===== config.mk =====
export PLATFORM = ihp-sg13g2
export DESIGN_NAME = inst_fetch_reg
export DESIGN_NICKNAME = d
export VERILOG_FILES = /design/src/rtl/inst_fetch_reg.sv
export SDC_FILE = /design/constraint.sdc
export NUM_CORES = 1
export LEC_CHECK = 0
export BUFFER_PORTS_ARGS = -buffer_cell sg13g2_buf_2
export CORE_ASPECT_RATIO = 1.75
export CORE_UTILIZATION = 48
export CTS_CLUSTER_DIAMETER = 80
export DETAILED_ROUTE_END_ITERATION = 6
export HOLD_SLACK_MARGIN = 0.05
export PLACE_DENSITY = 0.88
export SLEW_MARGIN = 15
export SYNTH_ARGS = -nofsm -noshare
export SYNTH_HDL_FRONTEND = slang
export SYNTH_SLANG_ARGS = --single-unit

===== constraint.sdc =====
create_clock -name clk -period 5.3 [get_ports clk]
set_clock_uncertainty 0.2 [all_clocks]
set_input_delay 0.265 -clock clk [delete_from_list [all_inputs] [get_ports clk]]
set_output_delay 0.265 -clock clk [all_outputs]
set_load 0.02 [all_outputs]

===== src/rtl/inst_fetch_reg.sv =====
// Instruction register with a one-word memory-fetch handshake for the multicycle MIPS datapath.
// Optional fetch timeout is enabled by defining FETCH_TIMEOUT_EN.
module inst_fetch_reg #(
    parameter logic [31:0] RESET_INSTR = 32'h0000_0000,
    parameter int          TIMEOUT     = 16
) (
    input  logic        clk,
    input  logic        rst,
    input  logic        fetch_start,
    input  logic        flush,
    input  logic [31:0] pc,
    output logic        mem_req,
    output logic [31:0] mem_addr,
    input  logic        mem_ready,
    input  logic [31:0] mem_rdata,
    output logic        busy,
    output logic        ir_valid,
    output logic        align_err,
    output logic        fetch_err,
    output logic [31:0] instr,
    output logic [5:0]  op,
    output logic [5:0]  funct,
    output logic [4:0]  rs,
    output logic [4:0]  rt,
    output logic [4:0]  rd,
    output logic [4:0]  shamt,
    output logic [15:0] imm16,
    output logic [25:0] target26
);

    // Handshake: mem_req rises on the edge after an accepted fetch_start and stays
    // high, with mem_addr stable, until the first cycle where mem_ready is sampled high.
    typedef enum logic {
        S_IDLE,
        S_WAIT
    } state_t;

    state_t      state_q, state_d;
    logic [31:0] instr_q, instr_d;
    logic [31:0] mem_addr_q, mem_addr_d;
    logic        mem_req_q, mem_req_d;
    logic        ir_valid_q, ir_valid_d;
    logic        align_err_q, align_err_d;

`ifdef FETCH_TIMEOUT_EN
    localparam int CNT_W = $clog2(TIMEOUT + 1);
    logic [CNT_W-1:0] wait_cnt_q, wait_cnt_d;
    logic             fetch_err_q, fetch_err_d;
`endif

    always_comb begin
        state_d     = state_q;
        instr_d     = instr_q;
        mem_addr_d  = mem_addr_q;
        mem_req_d   = mem_req_q;
        ir_valid_d  = ir_valid_q;
        align_err_d = align_err_q;
`ifdef FETCH_TIMEOUT_EN
        wait_cnt_d  = wait_cnt_q;
        fetch_err_d = fetch_err_q;
`endif
        if (flush) begin
            state_d    = S_IDLE;
            mem_req_d  = 1'b0;
            ir_valid_d = 1'b0;
            instr_d    = RESET_INSTR;
        end else begin
            case (state_q)
                S_IDLE: begin
                    if (fetch_start) begin
                        ir_valid_d = 1'b0;
                        if (pc[1:0] == 2'b00) begin
                            mem_addr_d  = pc;
                            mem_req_d   = 1'b1;
                            align_err_d = 1'b0;
                            state_d     = S_WAIT;
`ifdef FETCH_TIMEOUT_EN
                            fetch_err_d = 1'b0;
                            wait_cnt_d  = '0;
`endif
                        end else begin
                            align_err_d = 1'b1;
                        end
                    end
                end
                S_WAIT: begin
                    if (mem_ready) begin
                        instr_d    = mem_rdata;
                        mem_req_d  = 1'b0;
                        ir_valid_d = 1'b1;
                        state_d    = S_IDLE;
`ifdef FETCH_TIMEOUT_EN
                    end else if (wait_cnt_q == CNT_W'(TIMEOUT - 1)) begin
                        fetch_err_d = 1'b1;
                        mem_req_d   = 1'b0;
                        state_d     = S_IDLE;
                    end else begin
                        wait_cnt_d = wait_cnt_q + 1'b1;
`endif
                    end
                end
                default: state_d = S_IDLE;
            endcase
        end
    end

    always_ff @(posedge clk or posedge rst) begin
        if (rst) begin
            state_q     <= S_IDLE;
            instr_q     <= RESET_INSTR;
            mem_addr_q  <= '0;
            mem_req_q   <= 1'b0;
            ir_valid_q  <= 1'b0;
            align_err_q <= 1'b0;
`ifdef FETCH_TIMEOUT_EN
            wait_cnt_q  <= '0;
            fetch_err_q <= 1'b0;
`endif
        end else begin
            state_q     <= state_d;
            instr_q     <= instr_d;
            mem_addr_q  <= mem_addr_d;
            mem_req_q   <= mem_req_d;
            ir_valid_q  <= ir_valid_d;
            align_err_q <= align_err_d;
`ifdef FETCH_TIMEOUT_EN
            wait_cnt_q  <= wait_cnt_d;
            fetch_err_q <= fetch_err_d;
`endif
        end
    end

`ifdef FETCH_TIMEOUT_EN
    assign fetch_err = fetch_err_q;
`else
    assign fetch_err = 1'b0;
`endif

    assign busy      = (state_q == S_WAIT);
    assign mem_req   = mem_req_q;
    assign mem_addr  = mem_addr_q;
    assign ir_valid  = ir_valid_q;
    assign align_err = align_err_q;
    assign instr     = instr_q;

    assign op       = instr_q[31:26];
    assign rs       = instr_q[25:21];
    assign rt       = instr_q[20:16];
    assign rd       = instr_q[15:11];
    assign shamt    = instr_q[10:6];
    assign funct    = instr_q[5:0];
    assign imm16    = instr_q[15:0];
    assign target26 = instr_q[25:0];

endmodule

==> impl_metrics.env, run 1 <==
export IMPL_via_count=2781
export IMPL_portBuffers=210
export IMPL_die_h_um=177
export IMPL_peakVddDrop_mv=1.73
export IMPL_setup_viol=0
export IMPL_cts_sinks=68
export IMPL_core_area_um2=11300
export IMPL_power_density_nw_per_um2=185
export IMPL_hold_path_endpoint="mem_req"
export IMPL_overflow=0
export IMPL_min_from="fetch_start"
export IMPL_numCtsBuffers=17
export IMPL_cellLeakagePower_nw=263
export IMPL_relSlewSlack_pct=85.9
export IMPL_ys_types=19
export IMPL_layout_nets=603
export IMPL_p_seq_share_pct=48.7
export IMPL_path_max_fanout=8
export IMPL_synth_area_um2=5510
export IMPL_path_clk_slew_ns=0.03
export IMPL_fin_util_pct=77.7
export IMPL_final_hold_viol_count=0
export IMPL_clk_latency_ns=0.29
export IMPL_min_path_type="in -> reg"
export IMPL_switching_power_mw=0.296
export IMPL_cp_startpoint="flush"
export IMPL_start_util_pct=48.9
export IMPL_grt_pass1_wl_um=23000
export IMPL_synth_seq_cells=68
export IMPL_p_int_mw=1.33
export IMPL_violations="max-fanout violations"
export IMPL_period_needed_ns=1.85
export IMPL_drc=0
export IMPL_post_cts_setup_buffers=0
export IMPL_grt_max_degree=17
export IMPL_die_w_um=116
export IMPL_slew_viol_final=0
export IMPL_initialDrtViolationCount=229
export IMPL_min_path_cells=4
export IMPL_nWellTaps=0
export IMPL_wire_per_inst_um=29.3
export IMPL_dr_pass1_iters=5
export IMPL_syn_nets=369
export IMPL_cts_tree="built"
export IMPL_yosysWarnings=1
export IMPL_clockPowerShare_pct=39.1
export IMPL_drive_gt1_share_pct=42.1
export IMPL_syn_inst=300
export IMPL_first_global_vias=2800
export IMPL_ctsRootBufferMaster="buf_8"
export IMPL_ant_nets=0
export IMPL_min_period_over_period_pct=34.9
export IMPL_r2r_start="busy"
export IMPL_rsz0062_at_grt="false"
export IMPL_routed_wl_um=15900
export IMPL_reg2reg_slack_ns=3.54
export IMPL_fin_tns_setup_ns=0
export IMPL_status="finished, violations left"
export IMPL_worst_pin_slew_ns=0.354
export IMPL_crit_required_ns=5.27
export IMPL_critPathArrivalTime_ns=1.82
export IMPL_r2r_end="mem_addr[14]"
export IMPL_clock_fmax_ghz=0.540
export IMPL_dieArea_um2=20500
export IMPL_clk_path_buf_depth=2
export IMPL_viasPerCell=5.11
export IMPL_grtUsageTotal_pct=10.7
export IMPL_n_antenna_cell=0
export IMPL_crit_path_start_kind="primary input"
export IMPL_num_rows=37
export IMPL_crit_type="in -> reg"
export IMPL_comb_power_share_pct=12.2
export IMPL_fillers=391
export IMPL_post_dp_hpwl_um=10800
export IMPL_cts_htree_levels=4
export IMPL_ys_seq_area_share_pct=60.4
export IMPL_syn_avg_cell_area_um2=18.4
export IMPL_worst_r2r_path_depth=5
export IMPL_gp_congestion=0.608
export IMPL_io_pins=212
export IMPL_critPathCaptureType="register"
export IMPL_cap_violations=0
export IMPL_swShare_pct=18.2
export IMPL_antenna_found_initial=0
export IMPL_syn2layout_area_growth_pct=59.0
export IMPL_drv_fanout=1
[cell families after synthesis]
family,count (synthesis),share of synthesized area [%]
muxes,30,9.87
other,1,0.132
and+or+nand+nor,44,6.42
buffers and inverters,121,17.2
AOI/OAI and AO/OA,36,5.96
DFF,68,60.4
[how the worst max path moves through the flow]
| stage | slack [ns] | depth (start not counted) | to |
|---|---|---|---|
| 2_1_floorplan | 3.44 | 1 | align_err |
| 3_3_place_gp | 3.63 | 6 | mem_addr[12] |
| 3_5_place_dp | 3.58 | 6 | mem_addr[14] |
| 4_1_cts | 3.51 | 6 | mem_addr[14] |
| 5_1_grt | 3.40 | 6 | mem_addr[14] |
| 6_report | 3.45 | 6 | mem_addr[14] |
[sequential cells by signal (all words and copies together) (netlist names)]
| signal | flops |
|---|---|
| instr | 32 |
| ir_valid | 1 |
| mem_addr | 32 |
| align_err | 1 |
| busy | 1 |
| mem_req | 1 |
[area by class of cell]
class,count,area [um^2],area share (%)
clock buffers,17,749,8.55
flip-flops and latches,68,3330,38.0
multi-input cells,110,1230,14.0
clock inverters,12,65.3,0.745
inverters,35,191,2.17
repair buffers,301,3190,36.4
tie cells,1,7.26,0.0828
[power groups by stage]
stage	Clock (mW)	Sequential [mW]	Combinational, mW
final	0.636	0.791	0.198
after global routing	0.666	0.796	0.210
after CTS	0.641	0.790	0.194
after detailed placement	0	0.796	0.163
after global placement	0	0.794	0.160
after floorplan	0	0.825	0.0543
[routing by layer]
metal	routed length (um)	GRT usage (%)
Metal2	9760	32.5
Metal3	5770	13.2
Metal4	396	0
Metal5	0	0
[critical path, stage by stage]
cell and delay [ns]:
dlygate4sd3_1 0.37, buf_2 0.11, nor4_2 0.32, buf_1 0.28, buf_1 0.25, mux2_1 0.22
[Yosys cell counts, drive strengths merged]
master / instances / share of area (%)
buf: 86 / 14
dfrbpq: 68 / 60
inv: 35 / 3.5
nand2: 32 / 4.2
o21ai: 32 / 5.3
mux2: 30 / 9.9
nor2b: 4 / 0.66
a21oi: 3 / 0.49
nor2: 3 / 0.39
a22oi: 1 / 0.20
nand2b: 1 / 0.26
nand3: 1 / 0.16
nor3: 1 / 0.16
nor4: 1 / 0.39
or2: 1 / 0.16
tielo: 1 / 0.13
[cell usage in the layout, fill, tap and decap left out]
cell type	instances
mux2_1	30
nor4_2	1
buf_8	1
nor2_1	3
tielo	1
nand2b_2	1
buf_2	210
o21ai_1	32
buf_1	22
nor3_1	1
dlygate4sd3_1	69
a21oi_1	3
a22oi_1	1
inv_1	47
nand3_1	1
or2_1	1
dfrbpq_1	68
buf_16	16
nand2_1	32
nor2b_1	4
[through the flow]
stage          hold WS, ns  std cells  worst slack [ns]  cell area (um^2)  total power [mW]
6_report            0.0698        544              3.45              8760              1.63
5_1_grt             0.0607        544              3.40              8760              1.67
4_1_cts             0.0525        544              3.51              8760              1.63
3_5_place_dp        0.0675        446              3.58              6820             0.958
3_3_place_gp        0.0700        446              3.63              6820             0.954
2_1_floorplan        0.118        300              3.44              5510             0.880
[what timing repair did]
action	in CTS	in global routing
setup endpoints to repair	0	0
endpoints found under the hold margin	70	0
hold buffers	69	0
resized for setup	0	0
Note: power is estimated with default switching activity, not from simulation.
==> run 2, diff against run 1 <==
Settings changed: ABC_AREA from default to 1, CORE_UTILIZATION 48 to 45, PLACE_DENSITY 0.88 to 0.82.
Clock period 5.3 ns to 1.9 ns, I/O delays scaled along.
==> impl_metrics.env, run 2 <==
export IMPL_violations="max-fanout violations"
export IMPL_ys_types=19
export IMPL_cellLeakagePower_nw=302
export IMPL_place_area_um2=7110
export IMPL_fin_util_pct=77.0
export IMPL_syn_nets=437
export IMPL_min_path_type="reg -> reg"
export IMPL_drive_gt1_share_pct=39.8
export IMPL_ctsRootBufferMaster="buf_8"
export IMPL_syn_inst=368
export IMPL_drv_fanout=1
export IMPL_clock_fmax_ghz=0.550
export IMPL_synth_common_cells="buf_1, dfrbpq_1, inv_1"
export IMPL_synth_top_area_cell="dfrbpq_1"
export IMPL_busiest_layer="Metal2"
export IMPL_post_dp_hpwl_um=11200
export IMPL_crit_path_start_kind="primary input"
export IMPL_critPathArrivalTime_ns=1.79
export IMPL_path_max_fanout=7
export IMPL_grt_pass1_wl_um=27000
export IMPL_viasPerCell=5.19
export IMPL_num_rows=39
export IMPL_crit_required_ns=1.87
export IMPL_core_area_um2=12600
export IMPL_peakVddDrop_mv=6.43
export IMPL_clk_latency_ns=0.29
export IMPL_ys_seq_area_share_pct=57.2
export IMPL_worst_pin_slew_ns=0.371
export IMPL_die_h_um=186
export IMPL_drc=0
export IMPL_reg2reg_slack_ns=0.12
export IMPL_status="finished, violations left"
export IMPL_use_metal4_pct=1.47
export IMPL_ys_flop_type="dfrbpq_1"
export IMPL_setup_viol=0
export IMPL_fin_tns_setup_ns=0
export IMPL_grt_util_metal3_pct=13.8
export IMPL_antenna_found_initial=0
export IMPL_timing_hold_ws_ns=0.0816
export IMPL_initialDrtViolationCount=243
export IMPL_path_clk_slew_ns=0.03
export IMPL_cts_sinks=68
export IMPL_min_period_over_period_pct=95.6
export IMPL_grt_util_metal2_pct=32.9
export IMPL_cts_tree="built"
export IMPL_critPathCaptureType="register"
export IMPL_n_antenna_cell=0
export IMPL_crit_type="in -> reg"
export IMPL_place_inst=518
export IMPL_synth_area_top_cells="dfrbpq_1, o21ai_1, buf_1"
export IMPL_finalPower_mw=4.60
export IMPL_final_hold_viol_count=0
export IMPL_final_common_cell="buf_2"
export IMPL_synth_top_area_share_pct=57.2
export IMPL_io_pins=212
export IMPL_first_global_vias=3364
export IMPL_power_density_nw_per_um2=475
export IMPL_cts_htree_levels=4
export IMPL_grt_max_degree=17
export IMPL_gp_congestion=0.543
export IMPL_period_needed_ns=1.82
export IMPL_nWellTaps=0
export IMPL_start_util_pct=46.2
export IMPL_final_cell_mix="buf_2, dlygate4sd3_1, inv_1"
export IMPL_ant_nets=0
export IMPL_grtUsageTotal_pct=11.5
export IMPL_slew_viol_final=0
export IMPL_dieArea_um2=22400
export IMPL_syn2layout_area_growth_pct=66.6
export IMPL_layout_nets=715
export IMPL_timing_final_ws_setup_ns=0.0834
export IMPL_pre_cts_slack_ns=0.588
export IMPL_relSlewSlack_pct=85.2
export IMPL_clk_path_buf_depth=2
export IMPL_overflow=0
export IMPL_numCtsBuffers=17
export IMPL_wire_per_inst_um=29.0
export IMPL_yosysMostFrequentCell="buf_1"
export IMPL_yosysWarnings=1
export IMPL_rsz0062_at_grt="false"
export IMPL_die_w_um=121
export IMPL_instances_no_fill=656
export IMPL_cap_violations=0
export IMPL_portBuffers=210
export IMPL_routed_wl_um=19000
export IMPL_synth_area_um2=5820
export IMPL_design_area_um2=9700
export IMPL_dr_pass1_iters=4
export IMPL_syn_avg_cell_area_um2=15.8
export IMPL_synth_seq_cells=68
export IMPL_via_count=3407
## run 2: changes by cell type after synthesis, moves of 4 or more
cell | before | now
inv_1 | 35 | 68
nand2_1 | 32 | 40
o21ai_1 | 32 | 65
nand2_2 | 0 | 28
buf_1 | 81 | 77
mux2_1 | 30 | 0
## run 2: what timing repair did
item / 4_1_cts / 5_1_grt
hold buffers: 108 / 0
setup endpoints to repair: 0 / 1
setup buffers: 0 / 1
resized for setup: 0 / 2
hold endpoints to repair: 70 / 0
## run 2: power breakdown
group / total (mW) / switching (mW) / internal [mW]
clock network: 1.80 / 0.527 / 1.28
registers: 2.20 / 0.0622 / 2.14
logic: 0.604 / 0.299 / 0.305
total: 4.60 / 0.888 / 3.72
## run 2: layer usage
layer	share of wire [%]	wire (um)
Metal2	57	10800
Metal3	37	7010
Metal4	6.3	1200
Metal5	0	0
## run 2: area by class of cell
cell class | instances | area (um^2)
Sequential cell | 68 | 3330
Clock buffer | 17 | 749
Fill cell | 455 | 2890
Multi-Input combinational cell | 142 | 1280
Timing Repair Buffer | 348 | 3900
Tie cell | 1 | 7.26
Clock inverter | 12 | 65.3
Inverter | 68 | 370
## run 2: cell families (layout without fill, tap and decap cells)
group	after synthesis	in the layout	synth area share (%)
AO/OA/AOI/OAI	67	67	10.5
AND/OR/NAND/NOR	75	75	11.4
buffers and inverters	157	445	20.8
flip-flops	68	68	57.2
other	1	1	0.125
## run 2: final timing paths
check                           cells after the start   startpoint      endpoint
worst max-delay path                               11        flush  mem_addr[28]
worst min-delay path                                1  mem_addr[1]   mem_addr[1]
worst max register to register                      9         busy  mem_addr[28]
worst min register to register                      1  mem_addr[1]   mem_addr[1]
max in group asynchronous                           5          rst      instr[5]
min in group asynchronous                           3          rst  mem_addr[14]
## run 2: critical path, stage by stage
cell	delay (ns)
dlygate4sd3_1	0.36
buf_2	0.10
nor2_2	0.09
nand2_2	0.07
nor2b_2	0.06
buf_1	0.13
buf_1	0.18
buf_1	0.19
nand2_2	0.07
o21ai_1	0.05
dlygate4sd3_1	0.40
==> run 3, diff against run 2 <==
Settings changed: BUFFER_PORTS_ARGS -buffer_cell sg13g2_buf_2 to default, CORE_UTILIZATION 45 to 63, CTS_BUF_LIST from default to sg13g2_buf_8, DONT_BUFFER_PORTS from default to 1, PLACE_DENSITY 0.82 to 0.83.
==> impl_metrics.env, run 3 (synthesis gave the netlist of run 2 again) <==
export IMPL_fillers=300
export IMPL_drive_gt1_share_pct=12.2
export IMPL_final_common_cell="dlygate4sd3_1"
export IMPL_path_cells="dlygate4sd3_1 -> nor2_2 -> nand2_2 -> nor2b_2 -> nand2_2 -> dlygate4sd3_1 -> o21ai_1 -> dlygate4sd3_1"
export IMPL_critPathCaptureType="register"
export IMPL_first_global_vias=2491
export IMPL_setup_viol=0
export IMPL_gp_congestion=0.538
export IMPL_grt_pass1_wl_um=19700
export IMPL_ctsRootBufferMaster="buf_8"
export IMPL_path_max_fanout=7
export IMPL_nWellTaps=0
export IMPL_grt_max_degree=17
export IMPL_cap_violations=0
export IMPL_dieArea_um2=17500
export IMPL_start_util_pct=64.8
export IMPL_rsz0062_at_grt="false"
export IMPL_die_w_um=108
export IMPL_cts_tree="built"
export IMPL_instances_no_fill=435
export IMPL_overflow=0
export IMPL_dr_pass1_iters=4
export IMPL_power_density_nw_per_um2=507
export IMPL_initialDrtViolationCount=188
export IMPL_syn2layout_area_growth_pct=24.8
export IMPL_num_rows=33
export IMPL_cp_slowest_cell="dlygate4sd3_1"
export IMPL_drv_fanout=1
export IMPL_crit_required_ns=1.80
export IMPL_cp_common_cell="dlygate4sd3_1"
export IMPL_pre_cts_slack_ns=0.491
export IMPL_timing_final_ws_setup_ns=0.103
export IMPL_final_cell_mix="dlygate4sd3_1, inv_1, dfrbpq_1"
export IMPL_slew_viol_final=0
export IMPL_cts_sinks=68
export IMPL_cts_htree_levels=4
export IMPL_place_inst=309
export IMPL_drc=0
export IMPL_clock_fmax_ghz=0.556
export IMPL_crit_path_start_kind="primary input"
export IMPL_period_needed_ns=1.80
export IMPL_path_clk_slew_ns=0.03
export IMPL_min_path_type="in -> reg"
export IMPL_finalPower_mw=3.68
export IMPL_layout_nets=494
export IMPL_n_antenna_cell=0
export IMPL_violations="max-fanout violations"
export IMPL_fin_tns_setup_ns=0
export IMPL_via_count=2530
export IMPL_grtUsageTotal_pct=10.8
export IMPL_clk_latency_ns=0.22
export IMPL_relSlewSlack_pct=84.9
export IMPL_portBuffers=0
export IMPL_status="finished, violations left"
export IMPL_wire_per_inst_um=30.4
export IMPL_final_hold_viol_count=0
export IMPL_io_pins=212
export IMPL_min_period_over_period_pct=94.6
export IMPL_cellLeakagePower_nw=181
export IMPL_critPathArrivalTime_ns=1.70
export IMPL_post_dp_hpwl_um=8270
export IMPL_routed_wl_um=13200
export IMPL_numCtsBuffers=17
export IMPL_worst_pin_slew_ns=0.378
export IMPL_peakVddDrop_mv=4.16
export IMPL_timing_hold_ws_ns=0.0962
export IMPL_viasPerCell=5.82
export IMPL_ant_nets=0
export IMPL_antenna_found_initial=0
export IMPL_die_h_um=162
export IMPL_crit_type="in -> reg"
export IMPL_max_stage_delay_ns=0.42
export IMPL_core_area_um2=8980
export IMPL_clk_path_buf_depth=2
run 3: power by group:
group	switching [mW]	total, mW	internal, mW
sequential	0.191	2.33	2.14
clock	0.403	1.07	0.669
combinational	0.121	0.282	0.161
run 3: per-stage QoR:
stage | cell area, um^2 | utilization, %
global route | 7270 | 80.9
global placement | 5220 | 58.1
CTS | 7270 | 80.9
floorplan | 5820 | -
detailed placement | 5220 | 58.1
finish | 7270 | 80.9
run 3: cell type report:
| class | count | area, um^2 | share of cell area, % |
|---|---|---|---|
| inverters | 68 | 370 | 5.09 |
| multi-input cells | 142 | 1280 | 17.6 |
| repair buffers | 127 | 1820 | 25.0 |
| flip-flops and latches | 68 | 3330 | 45.8 |
| clock inverters | 12 | 65.3 | 0.899 |
| clock buffers | 17 | 401 | 5.52 |
| tie cells | 1 | 7.26 | 0.0999 |
run 3: worst paths after layout:
kind	slack (ns)	to	start	cells past startpoint
max	0.10	mem_addr[18]	flush	8
min	0.1	mem_addr[8]	pc[0]	4
max reg2reg	0.14	mem_addr[18]	busy	7
min reg2reg	0.14	mem_addr[0]	mem_addr[0]	1
max in group asynchronous	0.77	instr[27]	rst	4
min in group asynchronous	0.37	instr[1]	rst	3
run 3: timing repair:
item,in CTS,in global routing
hold buffers,97,0
setup buffers,0,0
hold endpoints to repair,74,0
gates resized for setup,0,0
run 3: layer usage:
| layer | global-route usage (%) | part of all wire (%) | routed length [um] |
|---|---|---|---|
| Metal3 | 13.5 | 35 | 4630 |
| Metal4 | 0.346 | 4.7 | 628 |
| Metal5 | 0 | 0 | 0 |
| Metal2 | 31.0 | 60 | 7970 |
run 3: worst max-delay path, delay by kind of cell:
family	cells	cell delay, ns
simple gates	4	0.37
buf+inv	3	1.19
compound gates	1	0.04
